The PDK used here is IHP SG13G2 with a modified .lib file: the timing, capacitance and power values were changed, while the .lef, .gds and wire RC files are unchanged. All results below are for the modified .lib, and differ from what the original PDK gives.

## config.mk

```make
export PLATFORM = ihp-sg13g2
export DESIGN_NAME = fetch_queue
export DESIGN_NICKNAME = d
export VERILOG_FILES = /design/src/rtl/fetch_queue.sv
export SDC_FILE = /design/constraint.sdc
export NUM_CORES = 1
export LEC_CHECK = 0
export ABC_AREA = 0
export BUFFER_PORTS_ARGS = -buffer_cell sg13g2_buf_2
export CAP_MARGIN = 0
export CORE_AREA = 35 35 261 264
export CTS_CLUSTER_DIAMETER = 80
export DETAILED_ROUTE_END_ITERATION = 12
export DIE_AREA = 0 0 296 299
export LIB_FILES = /design/modified/sg13g2_stdcell_typ_1p20V_25C.lib
export PLACE_DENSITY_LB_ADDON = 0.12
export SLEW_MARGIN = 20
export SYNTH_ARGS = -nofsm -noshare
export SYNTH_HDL_FRONTEND = slang
export SYNTH_SLANG_ARGS = --single-unit
```

## constraint.sdc

```tcl
create_clock -name clk_i -period 2.6 [get_ports clk_i]
set_input_delay 0 -clock clk_i [delete_from_list [all_inputs] [get_ports clk_i]]
set_output_delay 0 -clock clk_i [all_outputs]
set_load 0.005 [all_outputs]
```

## src/rtl/fetch_queue.sv

```systemverilog
// rtl/fetch_queue.sv - instruction fetch front end: request issue, PC-tagged in-order queue, redirect flush
module fetch_queue #(
  parameter int ADDR_WIDTH  = 32,
  parameter int INSTR_WIDTH = 32,
  parameter int DEPTH       = 4,
  parameter logic [ADDR_WIDTH-1:0] RESET_PC = '0
) (
  input  logic                   clk_i,
  input  logic                   rst_i,
  output logic                   mem_req_o,
  output logic [ADDR_WIDTH-1:0]  mem_addr_o,
  input  logic                   mem_gnt_i,
  input  logic                   mem_rvalid_i,
  input  logic [INSTR_WIDTH-1:0] mem_rdata_i,
  input  logic                   redirect_i,
  input  logic [ADDR_WIDTH-1:0]  redirect_pc_i,
  output logic                   instr_valid_o,
  input  logic                   instr_ready_i,
  output logic [INSTR_WIDTH-1:0] instr_o,
  output logic [ADDR_WIDTH-1:0]  pc_o,
  output logic [ADDR_WIDTH-1:0]  pc_plus4_o
);

  localparam int PTR_W = (DEPTH > 1) ? $clog2(DEPTH) : 1;
  localparam int CNT_W = PTR_W + 1;
  localparam logic [CNT_W:0] DEPTH_C = (CNT_W + 1)'(DEPTH);
  localparam logic [INSTR_WIDTH-1:0] NOP = INSTR_WIDTH'(32'h0000_0013);

  logic [ADDR_WIDTH-1:0]  fetchPc, respPc, redirectAligned;
  logic [CNT_W-1:0]       count, outstanding, discard;
  logic [CNT_W-1:0]       countNext, outstandingNext;
  logic [PTR_W-1:0]       rdPtr, wrPtr;
  logic [CNT_W:0]         inFlight;
  logic                   granted, respTaken, pushEn, popEn, headValid;

  logic [INSTR_WIDTH-1:0] instrMem [DEPTH];
  logic [ADDR_WIDTH-1:0]  pcMem    [DEPTH];

  assign redirectAligned = redirect_pc_i & ~ADDR_WIDTH'(3);
  assign inFlight        = {1'b0, count} + {1'b0, outstanding};

  // Gated by rst_i so the request drops the instant reset asserts.
  assign mem_req_o  = rst_i && !redirect_i && (inFlight < DEPTH_C);
  assign mem_addr_o = fetchPc;
  assign granted    = mem_req_o && mem_gnt_i;

  assign respTaken  = mem_rvalid_i && (outstanding != '0);
  assign pushEn     = respTaken && (discard == '0) && !redirect_i;
  assign headValid  = (count != '0);
  assign popEn      = headValid && instr_ready_i && !redirect_i;

  assign instr_valid_o = headValid;
  assign instr_o       = headValid ? instrMem[rdPtr] : NOP;
  assign pc_o          = headValid ? pcMem[rdPtr] : '0;
  assign pc_plus4_o    = pc_o + ADDR_WIDTH'(4);

  always_comb begin
    outstandingNext = outstanding + CNT_W'(granted) - CNT_W'(respTaken);
    countNext       = count + CNT_W'(pushEn) - CNT_W'(popEn);
    if (redirect_i) begin
      countNext = '0;
    end
  end

  always_ff @(posedge clk_i or negedge rst_i) begin
    if (!rst_i) begin
      fetchPc     <= RESET_PC;
      respPc      <= RESET_PC;
      count       <= '0;
      outstanding <= '0;
      discard     <= '0;
      rdPtr       <= '0;
      wrPtr       <= '0;
    end else begin
      outstanding <= outstandingNext;
      count       <= countNext;
      if (redirect_i) begin
        // Everything still in flight belongs to the old path, including earlier discards.
        fetchPc <= redirectAligned;
        respPc  <= redirectAligned;
        discard <= outstandingNext;
        rdPtr   <= '0;
        wrPtr   <= '0;
      end else begin
        if (granted) begin
          fetchPc <= fetchPc + ADDR_WIDTH'(4);
        end
        if (pushEn) begin
          respPc <= respPc + ADDR_WIDTH'(4);
          wrPtr  <= wrPtr + PTR_W'(1);
        end
        if (popEn) begin
          rdPtr <= rdPtr + PTR_W'(1);
        end
        if (respTaken && (discard != '0)) begin
          discard <= discard - CNT_W'(1);
        end
      end
    end
  end

  always_ff @(posedge clk_i) begin
    if (pushEn) begin
      instrMem[wrPtr] <= mem_rdata_i;
      pcMem[wrPtr]    <= respPc;
    end
  end

endmodule

```

## ihp-sg13g2_excerpts/config.mk

```make
# Excerpt of ihp-sg13g2/config.mk
# A value set with ?= is a default, which the design's own settings replace.
export DONT_USE_CELLS += \
sg13g2_lgcp_1 \
sg13g2_sighold \
sg13g2_slgcp_1 \
sg13g2_dfrbp_2
export CORE_MARGIN ?= 17.5
export PLACE_DENSITY ?= 0.65
export MIN_ROUTING_LAYER    ?= Metal2
export MAX_ROUTING_LAYER    ?= Metal5
```

## ihp-sg13g2_excerpts/tech.lef

```lef
# Excerpt of ihp-sg13g2/lef/sg13g2_tech.lef
LAYER Metal2
  TYPE ROUTING ;
  DIRECTION VERTICAL ;
  PITCH 0.48 ;
  WIDTH 0.20 ;
END Metal2
LAYER Metal3
  TYPE ROUTING ;
  DIRECTION HORIZONTAL ;
  PITCH 0.42 ;
  WIDTH 0.20 ;
END Metal3
LAYER Metal4
  TYPE ROUTING ;
  DIRECTION VERTICAL ;
  PITCH 0.48 ;
  WIDTH 0.20 ;
END Metal4
LAYER Metal5
  TYPE ROUTING ;
  DIRECTION HORIZONTAL ;
  PITCH 0.42 ;
  WIDTH 0.20 ;
END Metal5
# Excerpt of ihp-sg13g2/lef/sg13g2_stdcell.lef
SITE CoreSite
  CLASS CORE ;
  SIZE 0.48 BY 3.78 ;
END CoreSite
```

## ihp-sg13g2_excerpts/setRC.tcl

```tcl
# Excerpt of ihp-sg13g2/setRC.tcl
# Resistance in kohm and capacitance in pF, per um of wire. Final timing uses extracted values instead.
set_layer_rc -layer Metal2 -resistance 2.53519E-03 -capacitance 1.69121E-04
set_layer_rc -layer Metal3 -resistance 1.54329E-03 -capacitance 1.82832E-04
set_layer_rc -layer Metal4 -resistance 6.31424E-04 -capacitance 1.66454E-04
set_layer_rc -layer Metal5 -resistance 6.84051E-04 -capacitance 8.57431E-05
set_wire_rc -signal -resistance 2.07259E-03 -capacitance 1.73072E-04
set_wire_rc -clock -resistance 2.48603E-03 -capacitance 1.44812E-04
```

## ihp-sg13g2_excerpts/modified/cells.lib

```liberty
/* modified .lib (not the original values) */
/* An excerpt, not the whole library; the values are the modified ones that the flow read. Cells:
   for some kinds of gate, the type with the most total area after synthesis of run 1. Some cells of
   the worst setup path after synthesis of run 1 are included. Delay tables are given for some arcs
   of that path, cut to the rows and columns near its slews and loads. The other tables are samples,
   cut to their first index points. Everything else is left out. */
/* /design/modified/sg13g2_stdcell_typ_1p20V_25C.lib (modified) */
library (sg13g2_stdcell_typ_1p20V_25C) {
  delay_model : table_lookup;
  capacitive_load_unit (1,pf);
  leakage_power_unit : "1pW";
  time_unit : "1ns";
  voltage_unit : "1V";
  nom_voltage : 1.2;
  power_lut_template (POWER_7x7ds1) {
    variable_1 : input_transition_time;
    variable_2 : total_output_net_capacitance;
  }
  lu_table_template (TIMING_DELAY_7x7ds1) {
    variable_1 : input_net_transition;
    variable_2 : total_output_net_capacitance;
  }
  power_lut_template (passive_POWER_7x1ds1) {
    variable_1 : input_transition_time;
  }
  cell (sg13g2_a21oi_1) {
    area : 9.072;
    cell_leakage_power : 115.622;
    pin (Y) {
      direction : "output";
      function : "!((A1*A2)+B1)";
      timing () {
        related_pin : "A1";
        timing_sense : negative_unate;
        timing_type : combinational;
        cell_rise (TIMING_DELAY_7x7ds1) {
          index_1 ("0.0186, 0.0966, 0.174");
          index_2 ("0.001, 0.0234");
          values ( \
            "0.0708344, 0.269842", \
            "0.109698, 0.318855", \
            "0.130972, 0.360063" \
          );
        }
      }
    }
    pin (A1) {
      direction : "input";
      capacitance : 0.00304406;
    }
    pin (A2) {
      direction : "input";
      capacitance : 0.00307998;
    }
    pin (B1) {
      direction : "input";
      capacitance : 0.00290707;
    }
  }
  cell (sg13g2_and2_1) {
    area : 9.072;
    cell_leakage_power : 93.5748;
    pin (X) {
      direction : "output";
      function : "(A*B)";
      timing () {
        related_pin : "A";
        timing_sense : positive_unate;
        timing_type : combinational;
        cell_rise (TIMING_DELAY_7x7ds1) {
          index_1 ("0.0186, 0.0966, 0.174");
          index_2 ("0.001, 0.0234, 0.039");
          values ( \
            "0.0861867, 0.175607, 0.232421", \
            "0.128033, 0.218719, 0.275434", \
            "0.155494, 0.247254, 0.304262" \
          );
        }
      }
    }
    pin (A) {
      direction : "input";
      capacitance : 0.00205947;
    }
    pin (B) {
      direction : "input";
      capacitance : 0.00205426;
    }
  }
  cell (sg13g2_buf_1) {
    area : 7.2576;
    cell_leakage_power : 68.3965;
    pin (X) {
      direction : "output";
      function : "A";
    }
    pin (A) {
      direction : "input";
      capacitance : 0.00239919;
    }
  }
  cell (sg13g2_buf_4) {
    area : 14.5152;
    pin (X) {
      direction : "output";
      function : "A";
      timing () {
        related_pin : "A";
        timing_sense : positive_unate;
        timing_type : combinational;
        cell_fall (TIMING_DELAY_7x7ds1) {
          index_1 ("0.0186, 0.0966, 0.174, 0.3294");
          index_2 ("0.001, 0.0936");
          values ( \
            "0.0805535, 0.163373", \
            "0.1288, 0.212921", \
            "0.160637, 0.247449", \
            "0.205941, 0.299001" \
          );
        }
      }
    }
    pin (A) {
      direction : "input";
      capacitance : 0.00392428;
    }
  }
  cell (sg13g2_dfrbpq_1) {
    area : 48.9888;
    cell_leakage_power : 321.625;
    pin (Q) {
      direction : "output";
      function : "IQ";
      timing () {
        related_pin : "CLK";
        timing_sense : non_unate;
        timing_type : rising_edge;
        cell_rise (TIMING_DELAY_7x7ds1) {
          index_1 ("0.0186, 0.0966");
          index_2 ("0.001, 0.0234, 0.039");
          values ( \
            "0.182885, 0.259221, 0.3099", \
            "0.226843, 0.303851, 0.354667" \
          );
        }
      }
    }
    pin (CLK) {
      direction : "input";
      capacitance : 0.00249271;
      internal_power () {
        rise_power (passive_POWER_7x1ds1) {
          index_1 ("0.0186, 0.0966, 0.174");
          values ( \
            "0.00718042, 0.00692933, 0.00694648" \
          );
        }
      }
    }
    pin (D) {
      direction : "input";
      capacitance : 0.00127766;
    }
    pin (RESET_B) {
      direction : "input";
      capacitance : 0.00457799;
    }
    ff (IQ,IQN) {
      clear : "RESET_B'";
      clocked_on : "CLK";
      next_state : "D";
    }
  }
  cell (sg13g2_inv_1) {
    area : 5.4432;
    cell_leakage_power : 65.5233;
    pin (Y) {
      direction : "output";
      function : "!(A)";
      timing () {
        related_pin : "A";
        timing_sense : negative_unate;
        timing_type : combinational;
        cell_rise (TIMING_DELAY_7x7ds1) {
          index_1 ("0.0186, 0.0966");
          index_2 ("0.001, 0.0234");
          values ( \
            "0.0394842, 0.163002", \
            "0.0764801, 0.244568" \
          );
        }
      }
    }
    pin (A) {
      direction : "input";
      capacitance : 0.0026954;
    }
  }
  cell (sg13g2_mux2_1) {
    area : 18.144;
    cell_leakage_power : 172.437;
    pin (X) {
      direction : "output";
      function : "(!S*A0)+(S*A1)";
      timing () {
        related_pin : "A0";
        timing_sense : positive_unate;
        timing_type : combinational;
        cell_rise (TIMING_DELAY_7x7ds1) {
          index_1 ("0.0186, 0.0966");
          index_2 ("0.001, 0.0234");
          values ( \
            "0.0800954, 0.151691", \
            "0.1161, 0.188033" \
          );
        }
      }
      internal_power () {
        related_pin : "S";
        rise_power (POWER_7x7ds1) {
          index_1 ("0.0186, 0.0966, 0.174");
          index_2 ("0.001, 0.0234, 0.039");
          values ( \
            "0.00626297, 0.00652559, 0.00654456", \
            "0.00619995, 0.00644924, 0.00648954", \
            "0.00617842, 0.00637886, 0.00642137" \
          );
        }
      }
    }
    pin (A0) {
      direction : "input";
      capacitance : 0.00205761;
    }
    pin (A1) {
      direction : "input";
      capacitance : 0.00213461;
    }
    pin (S) {
      direction : "input";
      capacitance : 0.00373723;
    }
  }
  cell (sg13g2_nand2_1) {
    area : 7.2576;
    cell_leakage_power : 97.4947;
    pin (Y) {
      direction : "output";
      function : "!(A*B)";
      internal_power () {
        related_pin : "B";
        rise_power (POWER_7x7ds1) {
          index_1 ("0.0186, 0.0966, 0.174");
          index_2 ("0.001, 0.0234, 0.039");
          values ( \
            "0.00118925, 0.0012792, 0.00126416", \
            "0.00109625, 0.00119621, 0.00119938", \
            "0.00116717, 0.00115861, 0.00118124" \
          );
        }
      }
    }
    pin (A) {
      direction : "input";
      capacitance : 0.00227988;
    }
    pin (B) {
      direction : "input";
      capacitance : 0.00235271;
    }
  }
  cell (sg13g2_nand3_1) {
    area : 9.072;
    pin (Y) {
      direction : "output";
      function : "!(A*B*C)";
      timing () {
        related_pin : "A";
        timing_sense : negative_unate;
        timing_type : combinational;
        cell_fall (TIMING_DELAY_7x7ds1) {
          index_1 ("0.0186, 0.0966");
          index_2 ("0.001, 0.0234");
          values ( \
            "0.0461261, 0.189255", \
            "0.0728916, 0.227935" \
          );
        }
      }
    }
    pin (A) {
      direction : "input";
      capacitance : 0.00227502;
    }
    pin (B) {
      direction : "input";
      capacitance : 0.0023775;
    }
    pin (C) {
      direction : "input";
      capacitance : 0.00235354;
    }
  }
  cell (sg13g2_nor2_1) {
    area : 7.2576;
    cell_leakage_power : 99.5082;
    pin (Y) {
      direction : "output";
      function : "!(A+B)";
    }
    pin (A) {
      direction : "input";
      capacitance : 0.00240214;
    }
    pin (B) {
      direction : "input";
      capacitance : 0.00230606;
    }
  }
  cell (sg13g2_nor4_2) {
    area : 21.7728;
    pin (Y) {
      direction : "output";
      function : "!(A+B+C+D)";
      timing () {
        related_pin : "B";
        timing_sense : negative_unate;
        timing_type : combinational;
        cell_rise (TIMING_DELAY_7x7ds1) {
          index_1 ("0.0186, 0.0966, 0.174");
          index_2 ("0.001, 0.0468, 0.078");
          values ( \
            "0.176627, 0.632807, 0.9391", \
            "0.218742, 0.677127, 0.984033", \
            "0.246151, 0.712376, 1.01993" \
          );
        }
      }
    }
    pin (A) {
      direction : "input";
      capacitance : 0.00454952;
    }
    pin (B) {
      direction : "input";
      capacitance : 0.00451656;
    }
    pin (C) {
      direction : "input";
      capacitance : 0.00448093;
    }
    pin (D) {
      direction : "input";
      capacitance : 0.00437184;
    }
  }
  cell (sg13g2_o21ai_1) {
    area : 9.072;
    cell_leakage_power : 121.574;
    pin (Y) {
      direction : "output";
      function : "!((A1+A2)*B1)";
      timing () {
        related_pin : "A1";
        timing_sense : negative_unate;
        timing_type : combinational;
        cell_rise (TIMING_DELAY_7x7ds1) {
          index_1 ("0.0186, 0.0966, 0.174");
          index_2 ("0.001, 0.0234, 0.039");
          values ( \
            "0.0808782, 0.270589, 0.400491", \
            "0.115371, 0.309799, 0.440043", \
            "0.1378, 0.343356, 0.474077" \
          );
        }
      }
    }
    pin (A1) {
      direction : "input";
      capacitance : 0.00333783;
    }
    pin (A2) {
      direction : "input";
      capacitance : 0.00330719;
    }
    pin (B1) {
      direction : "input";
      capacitance : 0.00317753;
    }
  }
  cell (sg13g2_or4_1) {
    area : 14.5152;
    cell_leakage_power : 151.413;
    pin (X) {
      direction : "output";
      function : "(A+B+C+D)";
      timing () {
        related_pin : "C";
        timing_sense : positive_unate;
        timing_type : combinational;
        cell_fall (TIMING_DELAY_7x7ds1) {
          index_1 ("0.0186, 0.0966");
          index_2 ("0.001, 0.0234");
          values ( \
            "0.27263, 0.414718", \
            "0.314659, 0.457795" \
          );
        }
      }
    }
    pin (A) {
      direction : "input";
      capacitance : 0.002769;
    }
    pin (B) {
      direction : "input";
      capacitance : 0.00267195;
    }
    pin (C) {
      direction : "input";
      capacitance : 0.0026369;
    }
    pin (D) {
      direction : "input";
      capacitance : 0.00254905;
    }
  }
  cell (sg13g2_tiehi) {
    area : 7.2576;
    cell_leakage_power : 73.1633;
    pin (L_HI) {
      direction : "output";
      function : "1";
    }
  }
  cell (sg13g2_xnor2_1) {
    area : 14.5152;
    cell_leakage_power : 149.971;
    pin (Y) {
      direction : "output";
      function : "!(A^B)";
      timing () {
        related_pin : "A";
        timing_sense : non_unate;
        timing_type : combinational;
        cell_rise (TIMING_DELAY_7x7ds1) {
          index_1 ("0.0186, 0.0966, 0.174");
          index_2 ("0.001, 0.0234");
          values ( \
            "0.0951932, 0.326226", \
            "0.143391, 0.38252", \
            "0.173333, 0.431142" \
          );
        }
      }
    }
    pin (A) {
      direction : "input";
      capacitance : 0.00404769;
    }
    pin (B) {
      direction : "input";
      capacitance : 0.00366358;
    }
  }
}
```

The following results are with the modified .lib, not the original.
; Word level (Yosys, flattened, before mapping)
; Memories as Yosys holds them, arrays and structs flattened.
; Index checks and enable logic that the tools add are counted.
[word_totals]
ff_bits = 77
latch_bits = 0
mem_bits_rw = 256
mem_bits_ro = 0
inputBits = 70
out_inout_bits = 130
wordCells = 54
memories = 2
[mem_list]
columns = memory, words, width, read_ports, rd_clocked_by_memory_dff, wr, line_no
row1 = instrMem, 4, 32, 1, 0, 1, 36  ; logic [INSTR_WIDTH-1:0] instrMem [DEPTH];
row2 = pcMem, 4, 32, 1, 0, 1, 37  ; logic [ADDR_WIDTH-1:0] pcMem [DEPTH];
[classes]
n_addsub = 11
mul = 0
div_mod_pow = 0
order_cmp = 1
eq_ne = 0
n_shift = 0
muxes = 15
n_bitwise = 0
n_reduce_logical = 18
[ops]
columns = cell, count
row1 = $mux W32, 6
row2 = $add A32 B3 Y32 const B, 3
row3 = $logic_and A1 B1 Y1, 9
row4 = $mux W3, 3
row5 = $reduce_bool A3 Y1, 3
row6 = $mux W2, 4
row7 = $reduce_bool A2 Y1, 4
row8 = $add A3 B1 Y3, 2
row9 = $sub A3 B1 Y3, 2
row10 = $add A2 B1 Y2 const B, 2
row11 = $add A3 B3 Y4, 1
row12 = $lt A4 B3 Y1 const B, 1
row13 = $logic_not A3 Y1, 1
row14 = $sub A3 B1 Y3 const B, 1
row15 = $mux W1, 2
row16 = $logic_not A1 Y1, 1

; Logic depth before layout (Yosys ltp)
; Gate-level depths: netlist of run 1.
[logic_depth]
word_depth = 7
depth_mapped = 12
mapped_depth_nobuf = 7

; Worst setup path after synthesis of run 1
; No wires, ideal clock.
[synth_path]
path_kind = reg2reg
from = register respPc[3]
to = register respPc[31]
setup_time_ps = 142
arrival_ps = 1909
t_required_ps = 2458
setup_slack_ps = 549
stages_incl_launch_ff = 10
n_path_buf = 3
period_less_slack_ps = 2051
cell_sequence = dfrbpq_1 -> buf_16 -> nand3_1 -> buf_4 -> or4_1 -> nor4_2 -> nand4_1 -> buf_4 -> or4_1 -> nand4_1
[synth_between]
elab_chain_len = 3
[synth_lines]
columns = element, line_no
row1 = from (decl), 29  ; logic [ADDR_WIDTH-1:0] fetchPc, respPc, redirectAligned;
row2 = from (signal assigned), 80  ; respPc <= redirectAligned;
row3 = from (signal assigned), 89  ; respPc <= respPc + ADDR_WIDTH'(4);
row4 = $add A32 B3 Y32, 89
row5 = $mux W32, 88  ; if (pushEn) begin
row6 = $mux W32, 77  ; if (redirect_i) begin
; No other way between the ends. The select of a mux whose other input is x is not followed.
; A chain may end at the register's enable or synchronous reset.

; Final worst setup path of run 1
[layout_path]
from = register rdPtr[0]
to = output pc_plus4_o[15]
[layout_between]
elab_chain_len = 3
[layout_lines]
columns = element, line_no
row1 = from (decl), 32  ; logic [PTR_W-1:0] rdPtr, wrPtr;
row2 = from (signal assigned), 93  ; rdPtr <= rdPtr + PTR_W'(1);
row3 = $mem_v2 Z4 W32, -
row4 = $mux W32, 54  ; assign pc_o = headValid ? pcMem[rdPtr] : '0;
row5 = $add A32 B3 Y32, 55  ; assign pc_plus4_o = pc_o + ADDR_WIDTH'(4);
row6 = to (decl), 21  ; output logic [ADDR_WIDTH-1:0] pc_plus4_o
; No other way between the ends.

; Cells and area after synthesis of run 1, for the excerpt's cell types
[synth_cells_by_type]
columns = lib_cell, count, area_um2
row1 = dfrbpq_1, 321, 15725.4
row2 = mux2_1, 262, 4753.7
row3 = nand2_1, 70, 508.0
row4 = and2_1, 54, 489.9
row5 = xnor2_1, 33, 479.0
row6 = o21ai_1, 50, 453.6
row7 = nand3_1, 47, 426.4
row8 = buf_1, 50, 362.9
row9 = nor2_1, 49, 355.6
row10 = buf_4, 17, 246.8
row11 = a21oi_1, 23, 208.7
row12 = inv_1, 35, 190.5
row13 = nor4_2, 6, 130.6
row14 = or4_1, 5, 72.6
row15 = tiehi, 1, 7.3
row16 = other types (25), 257, 4837.1
row17 = all cells, 1280, 29248.0

; Slew, load and delay along the worst setup path after synthesis of run 1
; No wires, ideal clock.
[synth_path_start]
path_kind = reg2reg
launch_clk_at_ns = 0.0000
[synth_path_arcs]
columns = lib_cell, pins, edges, in_slew_ns, fanout, output_load_pF, arc_delay_ns
row1 = dfrbpq_1, CLK to Q, rise to rise, 0.0000, 1, 0.0184, 0.2315
row2 = buf_16, A to X, rise to rise, 0.0981, 8, 0.0196, 0.1262
row3 = nand3_1, A to Y, rise to fall, 0.0292, 1, 0.0038, 0.0676
row4 = buf_4, A to X, fall to fall, 0.0628, 4, 0.0118, 0.1177
row5 = or4_1, A to X, fall to fall, 0.0332, 3, 0.0114, 0.3798
row6 = nor4_2, B to Y, fall to rise, 0.1131, 4, 0.0110, 0.3254
row7 = nand4_1, D to Y, rise to fall, 0.2672, 1, 0.0038, 0.1745
row8 = buf_4, A to X, fall to fall, 0.0998, 4, 0.0122, 0.1403
row9 = or4_1, C to X, fall to fall, 0.0352, 1, 0.0023, 0.2899
row10 = nand4_1, C to Y, fall to rise, 0.0654, 1, 0.0013, 0.0557
[synth_path_end]
arrival_ns = 1.9086
t_required_ns = 2.4578
setup_slack_ns = 0.5491

The following results are with the modified .lib, not the original.
==> results.md, run 1 <==
* Status: complete, no violations
* Vias in the first global route at 11800
* Critical path required time at 2.60 ns
* HP Start: redirect_pc_i[9]
* Max-fanout violation count at 0
* Placed cell count at 1740
* Tightest Hold Check Type: in -> reg
* Critical path origin: rdPtr[0]$_DFFE_PN0P_
* Clock share of power at 33.2%
* Min cycle time layout at 2.51 ns
* Unrepaired setup endpoints after global routing: yes
* Tapcell count at 0
* Worst Max-Slew Pin Slew at 0.634 ns
* Register Area at 0.0157 mm²
* Core ar. at 0.0503 mm²
* Final wirelength at 58900 µm
* Crit path max fanout at 7
* Length of routed Metal3 wiring at 26500 µm
* DR pass1 iterations at 5
* Routed Metal4 length at 833 µm
* Port bufs at 191
* Total global-route track usage at 8.44%
* Die Width at 296 µm
* Final Non-Filler Cells at 1901
* Vias at 11100
* Initial cell density of the core at 58.1%
* Cell row count at 59
* Crit Path Class: reg -> out
* Post-synth cell types at 40
* Switching share of power at 24.5%
* Total gr overflow at 0
* Post-route antenna net violation count at 0
* Skew-Pair Late Insertion Delay at 0.45 ns
* # diodes at 0
* Commonest non-fill, non-tap cells in the layout: 316 x dfrbpq_1, 262 x mux2_1, 248 x tiehi
* Top cells by area, synth: dfrbpq_1 54%, mux2_1 16%, mux4_1 8.2%
* Final setup TNS at 0 ns
* Sinks on Clock Net at 321
* CTS buffer count at 50
* Combined area of all synthesized cells at 0.0292 mm²
* P_int at 10.0 mW
* Sequential-to-total area share from yosys stat at 53.8%
* Sequential Power Share at 45.1%
* CP bufs+invs at 3
* Largest net degree at the start of global routing at 9
* Cell area after layout at 0.0366 mm²
* Antenna violations before repair at 0
* First-pass GRT wire length at 87800 µm
* 1st-iter DRT viols at 500
* CP startpoint kind: flop
* Max-slew headroom at 74.7%
* I/O Pins at 200
* Total Nets Final at 1963
* Lkg Pwr at 1170 nW
* Worst Skew at 0.0145 ns
* CTS tree: done
* RePlAce Congestion at 0.558
* Final worst-path cycle share at 96.5%
* Fill cell count at 2075
* Worst-path clk slew at 0.03 ns
* Synth area leader: dfrbpq_1
* Via-to-Cell Ratio at 5.81
* Final hold violation count at 0
* Metal2 WL at 31600 µm
* Bufs on Longest Clock Path at 3
* Crit end category: primary output
* Max Cap Violations at 0
* Layout area overhead at 25.1%
* Detailed Place HPWL at 45200 µm
* FF-to-FF Start: respPc[7]$_DFFE_PN0P_
* Ys flop type: dfrbpq_1
* Routed WL per cell at 31.0 µm
* Area post-placement at 0.0326 mm²
* Final Core Density at 72.7%
* Multi-input gate area at 0.0120 mm²
* Share of cells above drive strength 1 at 17.1%
* H-Tree Depth at 3
* Synth Warn # at 1
* Yosys top cell area share at 53.8%
* Synthesis-stage register bit count at 321
* # setup viols final at 0
* DRC at 0
* Crit path DAT at 2.51 ns
* PwrDens at 362 mW/mm²
* DIE HEIGHT at 299 µm
* Comb power frac at 21.7%
* CP delay by family, top: simple AND/OR/NAND/NOR gates
* Most common library cell in the layout ignoring fill and taps: dfrbpq_1
* Mapped Cells at 1280
* Die area at 0.0885 mm²
* Clock root buffer: buf_8
* Max frequency at 399 MHz
* Worst vdd ir at 6.74 mV
* Avg Inst Size Synth at 22.9 µm²
* Critical Path Max Stage Delay at 0.31 ns
* Critical-path cell list: mux4_1 > nand4_1 > buf_2 > nor3_2 > nand3_1 > buf_4 > nor3_2 > xor2_1 > buf_2
* Slowest stage cell, crit path: dfrbpq_2
* Psw at 3.24 mW
* Final count of pins violating max slew at 0
-- area by class of cell --
| type | instances | area share, % |
|---|---|---|
| tie | 254 | 5.04 |
| inverter | 37 | 0.565 |
| clock inverter | 1 | 0.0149 |
| clock buffer | 59 | 6.66 |
| sequential | 321 | 43.0 |
| timing repair buffer | 426 | 11.8 |
| multi-input combinational | 803 | 32.9 |
-- cells by family (layout without fill, tap and decap cells) --
kind of cell / after synthesis / after routing / synth area share, %
muxes: 330 / 330 / 24.8
and+or+nand+nor: 323 / 323 / 10.2
DFF: 321 / 321 / 53.8
buffers and inverters: 154 / 523 / 5.20
AOI/OAI and AO/OA: 89 / 89 / 2.95
xor gates and xnor gates: 61 / 61 / 3.03
other: 2 / 254 / 0.0496
-- sequential cells by signal, summed over array words and instances (netlist names), 3 cells and up --
signal / count
respPc: 30
mem_addr_o: 30
outstanding: 3
instrMem: 128
pcMem: 120
discard: 3
count: 3
-- worst paths after layout --
check / endpoint / slack, ns / depth (start not counted)
setup / recovery: pc_plus4_o[15] / 0.09 / 9
hold / removal: respPc[9]$_DFFE_PN0P_ / 0.25 / 3
setup reg to reg: respPc[31]$_DFFE_PN0P_ / 0.22 / 6
hold reg to reg: pcMem[3][19]$_DFFE_PP_ / 0.34 / 2
max in group asynchronous: mem_addr_o[2]$_DFFE_PN0P_ / 1.06 / 6
min in group asynchronous: mem_addr_o[26]$_DFFE_PN0P_ / 0.35 / 2
-- stage by stage --
stage | worst slack (ns) | power [mW] | hold slack, ns
after floorplan | 0.549 | 7.67 | 0.114
after global routing | -0.102 | 13.9 | 0.213
after global placement | 0.0944 | 8.60 | 0.223
after CTS | 0.00362 | 13.2 | 0.224
after detailed placement | 0.0719 | 8.71 | 0.225
final | 0.0917 | 13.2 | 0.252
-- worst min-delay path: stages --
cell,delay (ns)
dlygate4sd3_1,0.44
buf_2,0.10
mux2_1,0.09
-- cell usage after synthesis, drive strengths merged, types with 12 or more instances --
cell type and instances:
dfrbpq 321, mux2 267, buf 117, nand2 70
mux4 63, and2 54, o21ai 50, nor2 49
nand3 47, inv 37, xnor2 33, xor2 28
nand4 26, a21oi 23, nor3 17, nor4 12
-- timing repair --
| item | 4_1_cts | 5_1_grt |
|---|---|---|
| resized for setup | 16 | 26 |
| endpoints found under the hold margin | 195 | 0 |
| setup buffers | 7 | 27 |
| pin swaps | 7 | 20 |
| endpoints found under the setup margin | 28 | 23 |
| hold buffers | 67 | 0 |
-- metal layers --
metal	global-route usage, %	part of all wire (%)
Metal2	20.7	54
Metal3	13.7	45
Metal4	0.0429	1.4
Metal5	0	0
-- power by group through the flow --
stage                     Sequential [mW]  Combinational [mW]  Clock [mW]
after global placement               5.98                2.62           0
final                                5.98                2.87        4.40
after CTS                            5.98                2.79        4.42
after global routing                 6.08                3.17        4.60
after floorplan                      5.78                1.89           0
after detailed placement             6.02                2.69           0
No activity file was read; power rests on OpenSTA's default activity.
==> run 2: changes to the inputs <==
--- a/config.mk
+++ b/config.mk
@@ -5,13 +5,13 @@
 export SDC_FILE = /design/constraint.sdc
 export NUM_CORES = 1
 export LEC_CHECK = 0
-export ABC_AREA = 0
+export ABC_AREA = 1
 export BUFFER_PORTS_ARGS = -buffer_cell sg13g2_buf_2
 export CAP_MARGIN = 0
-export CORE_AREA = 35 35 261 264
+export CORE_AREA = 35 35 263 266
 export CTS_CLUSTER_DIAMETER = 80
 export DETAILED_ROUTE_END_ITERATION = 12
-export DIE_AREA = 0 0 296 299
+export DIE_AREA = 0 0 298 301
 export LIB_FILES = /design/modified/sg13g2_stdcell_typ_1p20V_25C.lib
 export PLACE_DENSITY_LB_ADDON = 0.12
 export SLEW_MARGIN = 20
The following results are with the modified .lib, not the original.
==> results.md, run 2 <==
* Die area at 0.0897 mm² (+1.3%)
* Bufs on Longest Clock Path at 3 (unchanged)
* Core ar. at 0.0516 mm² (+2.6%)
* Detailed Place HPWL at 51900 µm (+15%)
* Vias at 16000 (+45%)
* Ys flop type: dfrbpq_1
* Clock root buffer: buf_8
* Total gr overflow at 0 (unchanged)
* DRC at 0 (unchanged)
* Worst-path clk slew at 0.04 ns (about the same)
* I/O Pins at 200 (unchanged)
* Mapped Cells at 2078 (+62%)
* Vias in the first global route at 15800 (+34%)
* # diodes at 0 (unchanged)
* Critical-path cell list: buf_1 > nand2b_1 > nand3_1 > nand2_1 > inv_1 > nor2_2 > nand4_1 > nor2_2 > nand4_1 > nor2b_2 > nand4_1 > buf_4 > nor2b_2 > nand4_1 > nor2b_2 > nand4_1 > nor2b_2 > buf_1 > nand2_2 > nand2_2 > nand2_2 > buf_8
* CP delay by family, top: simple AND/OR/NAND/NOR gates
* Max-fanout violation count at 0 (unchanged)
* Commonest non-fill, non-tap cells in the layout: 482 x nand2_1, 412 x o21ai_1, 316 x dfrbpq_1
* Final count of pins violating max slew at 0 (unchanged)
* Antenna violations before repair at 0 (unchanged)
* 1st-iter DRT viols at 937 (+87%)
* Sequential-to-total area share from yosys stat at 52.1% (-1.7 points)
* Synth Warn # at 1 (unchanged)
* CTS tree: done
* Most common library cell in the layout ignoring fill and taps: nand2_1
* Share of cells above drive strength 1 at 14.8% (-2.3 points)
* Max Cap Violations at 0 (unchanged)
* Total global-route track usage at 9.71% (+1.3 points)
* Unrepaired setup endpoints after global routing: yes
* Top-count cell post-synth: nand2_1
* Final Core Density at 76.2% (+3.5 points)
* Tightest Hold Check Type: in -> reg
* Crit path DAT at 3.56 ns (+1.05 ns)
* Slowest stage cell, crit path: dfrbpq_2
* Critical Path Max Stage Delay at 0.26 ns (-0.05 ns)
* Via-to-Cell Ratio at 5.57 (-4.2%)
* Worst Skew at 0.0187 ns (+0.00419 ns)
* DR pass1 iterations at 5 (unchanged)
* Metal2 WL at 37200 µm (+18%)
* Post-synth top cells: 501 x nand2_1, 412 x o21ai_1, 321 x dfrbpq_1
* Sinks on Clock Net at 321 (unchanged)
* Layout area overhead at 30.3%
* Worst Max-Slew Pin Slew at 0.424 ns (-0.210 ns)
* Final worst setup slack at -0.964 ns (-1.06 ns)
* RePlAce Congestion at 0.526 (-5.8%)
* Top Registers: instrMem: 128 flops, pcMem: 120 flops
* Critical path required time at 2.60 ns (about the same)
* Die Width at 298 µm (+0.68%)
* Critical path origin: rdPtr[0]$_DFFE_PN0P_
* Final worst-path cycle share at 137% (+41 points)
* Avg Inst Size Synth at 14.5 µm² (-36%)
* PwrDens at 335 mW/mm² (-7.5%)
* Crit end category: primary output
* Tapcell count at 0 (unchanged)
* Failing checks: setup timing
* Status: finished with violations
* Min cycle time layout at 3.56 ns (+1.06 ns)
* Total Nets Final at 2929 (+49%)
* Final Non-Filler Cells at 2867 (+51%)
* Max reg flops at 128 (unchanged)
* CP most frequent cell: nand4_1
* DIE HEIGHT at 301 µm (+0.67%)
* Crit Path Class: reg -> out
* Final setup TNS at -17.75 ns (-17.75 ns)
* Largest net degree at the start of global routing at 9 (unchanged)
* Initial cell density of the core at 58.5% (+0.35 points)
* Length of routed Metal3 wiring at 28200 µm (+6.7%)
* Post-route antenna net violation count at 0 (unchanged)
* Largest Register: instrMem
* Synth area leader: dfrbpq_1
* Cell row count at 60 (+1.7%)
* Total Power at 13.2 mW (-0.58%)
* Worst vdd ir at 11.4 mV (+69%)
* Synthesis-stage register bit count at 321 (unchanged)
* Yosys top cell area share at 52.1% (-1.7 points)
* First-pass GRT wire length at 106000 µm (+21%)
* Placed cell count at 2661 (+53%)
* Post-synth cell types at 32 (-20%)
* Max frequency at 281 MHz (-30%)
* CTS buffer count at 50 (unchanged)
* Port bufs at 191 (unchanged)
* CP startpoint kind: flop
* Routed Metal4 length at 3390 µm (+310%)
* # setup viols final at 41 (+41)
* Final wirelength at 68800 µm (+17%)
* Crit path max fanout at 6 (-1)
* FF-to-FF Start: respPc[4]$_DFFE_PN0P_
* Skew-Pair Late Insertion Delay at 0.45 ns (about the same)
* Worst hold slack at 0.0227 ns (-0.230 ns)
* Lkg Pwr at 1060 nW (-9.1%)
* Final hold violation count at 0 (unchanged)
* Combined area of all synthesized cells at 0.0302 mm² (+3.2%)
* Max-slew headroom at 83.1% (+8.4 points)
* HP Start: mem_rvalid_i
* H-Tree Depth at 3 (unchanged)
* Routed WL per cell at 24.0 µm (-22%)
* CP bufs+invs at 5 (+2)
* Top cells by area, synth: dfrbpq_1 52%, o21ai_1 12%, nand2_1 12%
-- run 2: where the power goes --
group,internal [mW],switching (mW)
clock,2.88,1.47
sequential,5.07,0.295
combinational,1.41,2.04
-- run 2: what timing repair did --
item / 4_1_cts / 5_1_grt
hold buffers: 66 / 0
pin swaps: 22 / 38
hold endpoints to repair: 188 / 0
setup buffers: 84 / 58
setup endpoints to repair: 113 / 302
resized for setup: 38 / 101
gates cloned: 0 / 0
-- run 2: final timing paths --
path                                               to  slack, ns  depth (start not counted)
max reg2reg                    respPc[31]$_DFFE_PN0P_      -0.48                         19
min in group asynchronous  mem_addr_o[25]$_DFFE_PN0P_       0.35                          2
min                          outstanding[0]$_DFF_PN0_       0.02                          5
max in group asynchronous       respPc[5]$_DFFE_PN0P_       0.92                          6
max                                    pc_plus4_o[29]      -0.96                         22
min reg2reg                 instrMem[0][11]$_DFFE_PP_       0.33                          2
-- run 2: logic make-up (layout without fill, tap and decap cells) --
kind of cell | count (synthesis) | after routing | synth area share (%)
AOI/OAI and AO/OA | 445 | 445 | 13.6
xor gates and xnor gates | 33 | 33 | 1.59
buffers and inverters | 363 | 900 | 8.15
DFF | 321 | 321 | 52.1
other | 2 | 254 | 0.0481
and+or+nand+nor | 914 | 914 | 24.5
-- run 2: cell type report --
cell class | instances | area [µm²]
Sequential cell | 321 | 15700
Fill cell | 2256 | 12300
Multi-Input combinational cell | 1392 | 12100
Timing Repair Buffer | 628 | 6000
Clock buffer | 57 | 2390
Tie cell | 254 | 1840
Inverter | 212 | 1220
Clock inverter | 3 | 23.6
-- run 2: per-layer routing --
layer   vias up  part of all wire, %  track usage [%]
Metal1     8255                    -                -
Metal2     7231                   54             25.3
Metal3      489                   41             14.5
Metal4        0                  4.9            0.232
Metal5        -                    0                0
-- run 2: worst reg2reg max path: stages, from the launching register on --
cell and delay [ns]:
dfrbpq_2 0.23, nand3_1 0.13, buf_1 0.15, nor2b_2 0.12
nand4_1 0.17, nor2b_2 0.15, nand4_1 0.21, nor2b_2 0.14
nand4_1 0.19, nor2b_2 0.14, nand4_1 0.23, nor2b_2 0.15
nand4_1 0.20, nor2b_1 0.14, buf_2 0.18, nand4_1 0.14
nand2b_1 0.12, nand2_1 0.05, nand2_1 0.05, nand2b_1 0.05
-- run 2: metrics by stage --
| stage | setup slack (ns) | area [µm²] |
|---|---|---|
| 2_1_floorplan | -0.141 | 32000 |
| 3_3_place_gp | -0.408 | 34700 |
| 3_5_place_dp | -0.504 | 34700 |
| 4_1_cts | -0.932 | 38900 |
| 5_1_grt | -1.32 | 39300 |
| 6_report | -0.964 | 39300 |
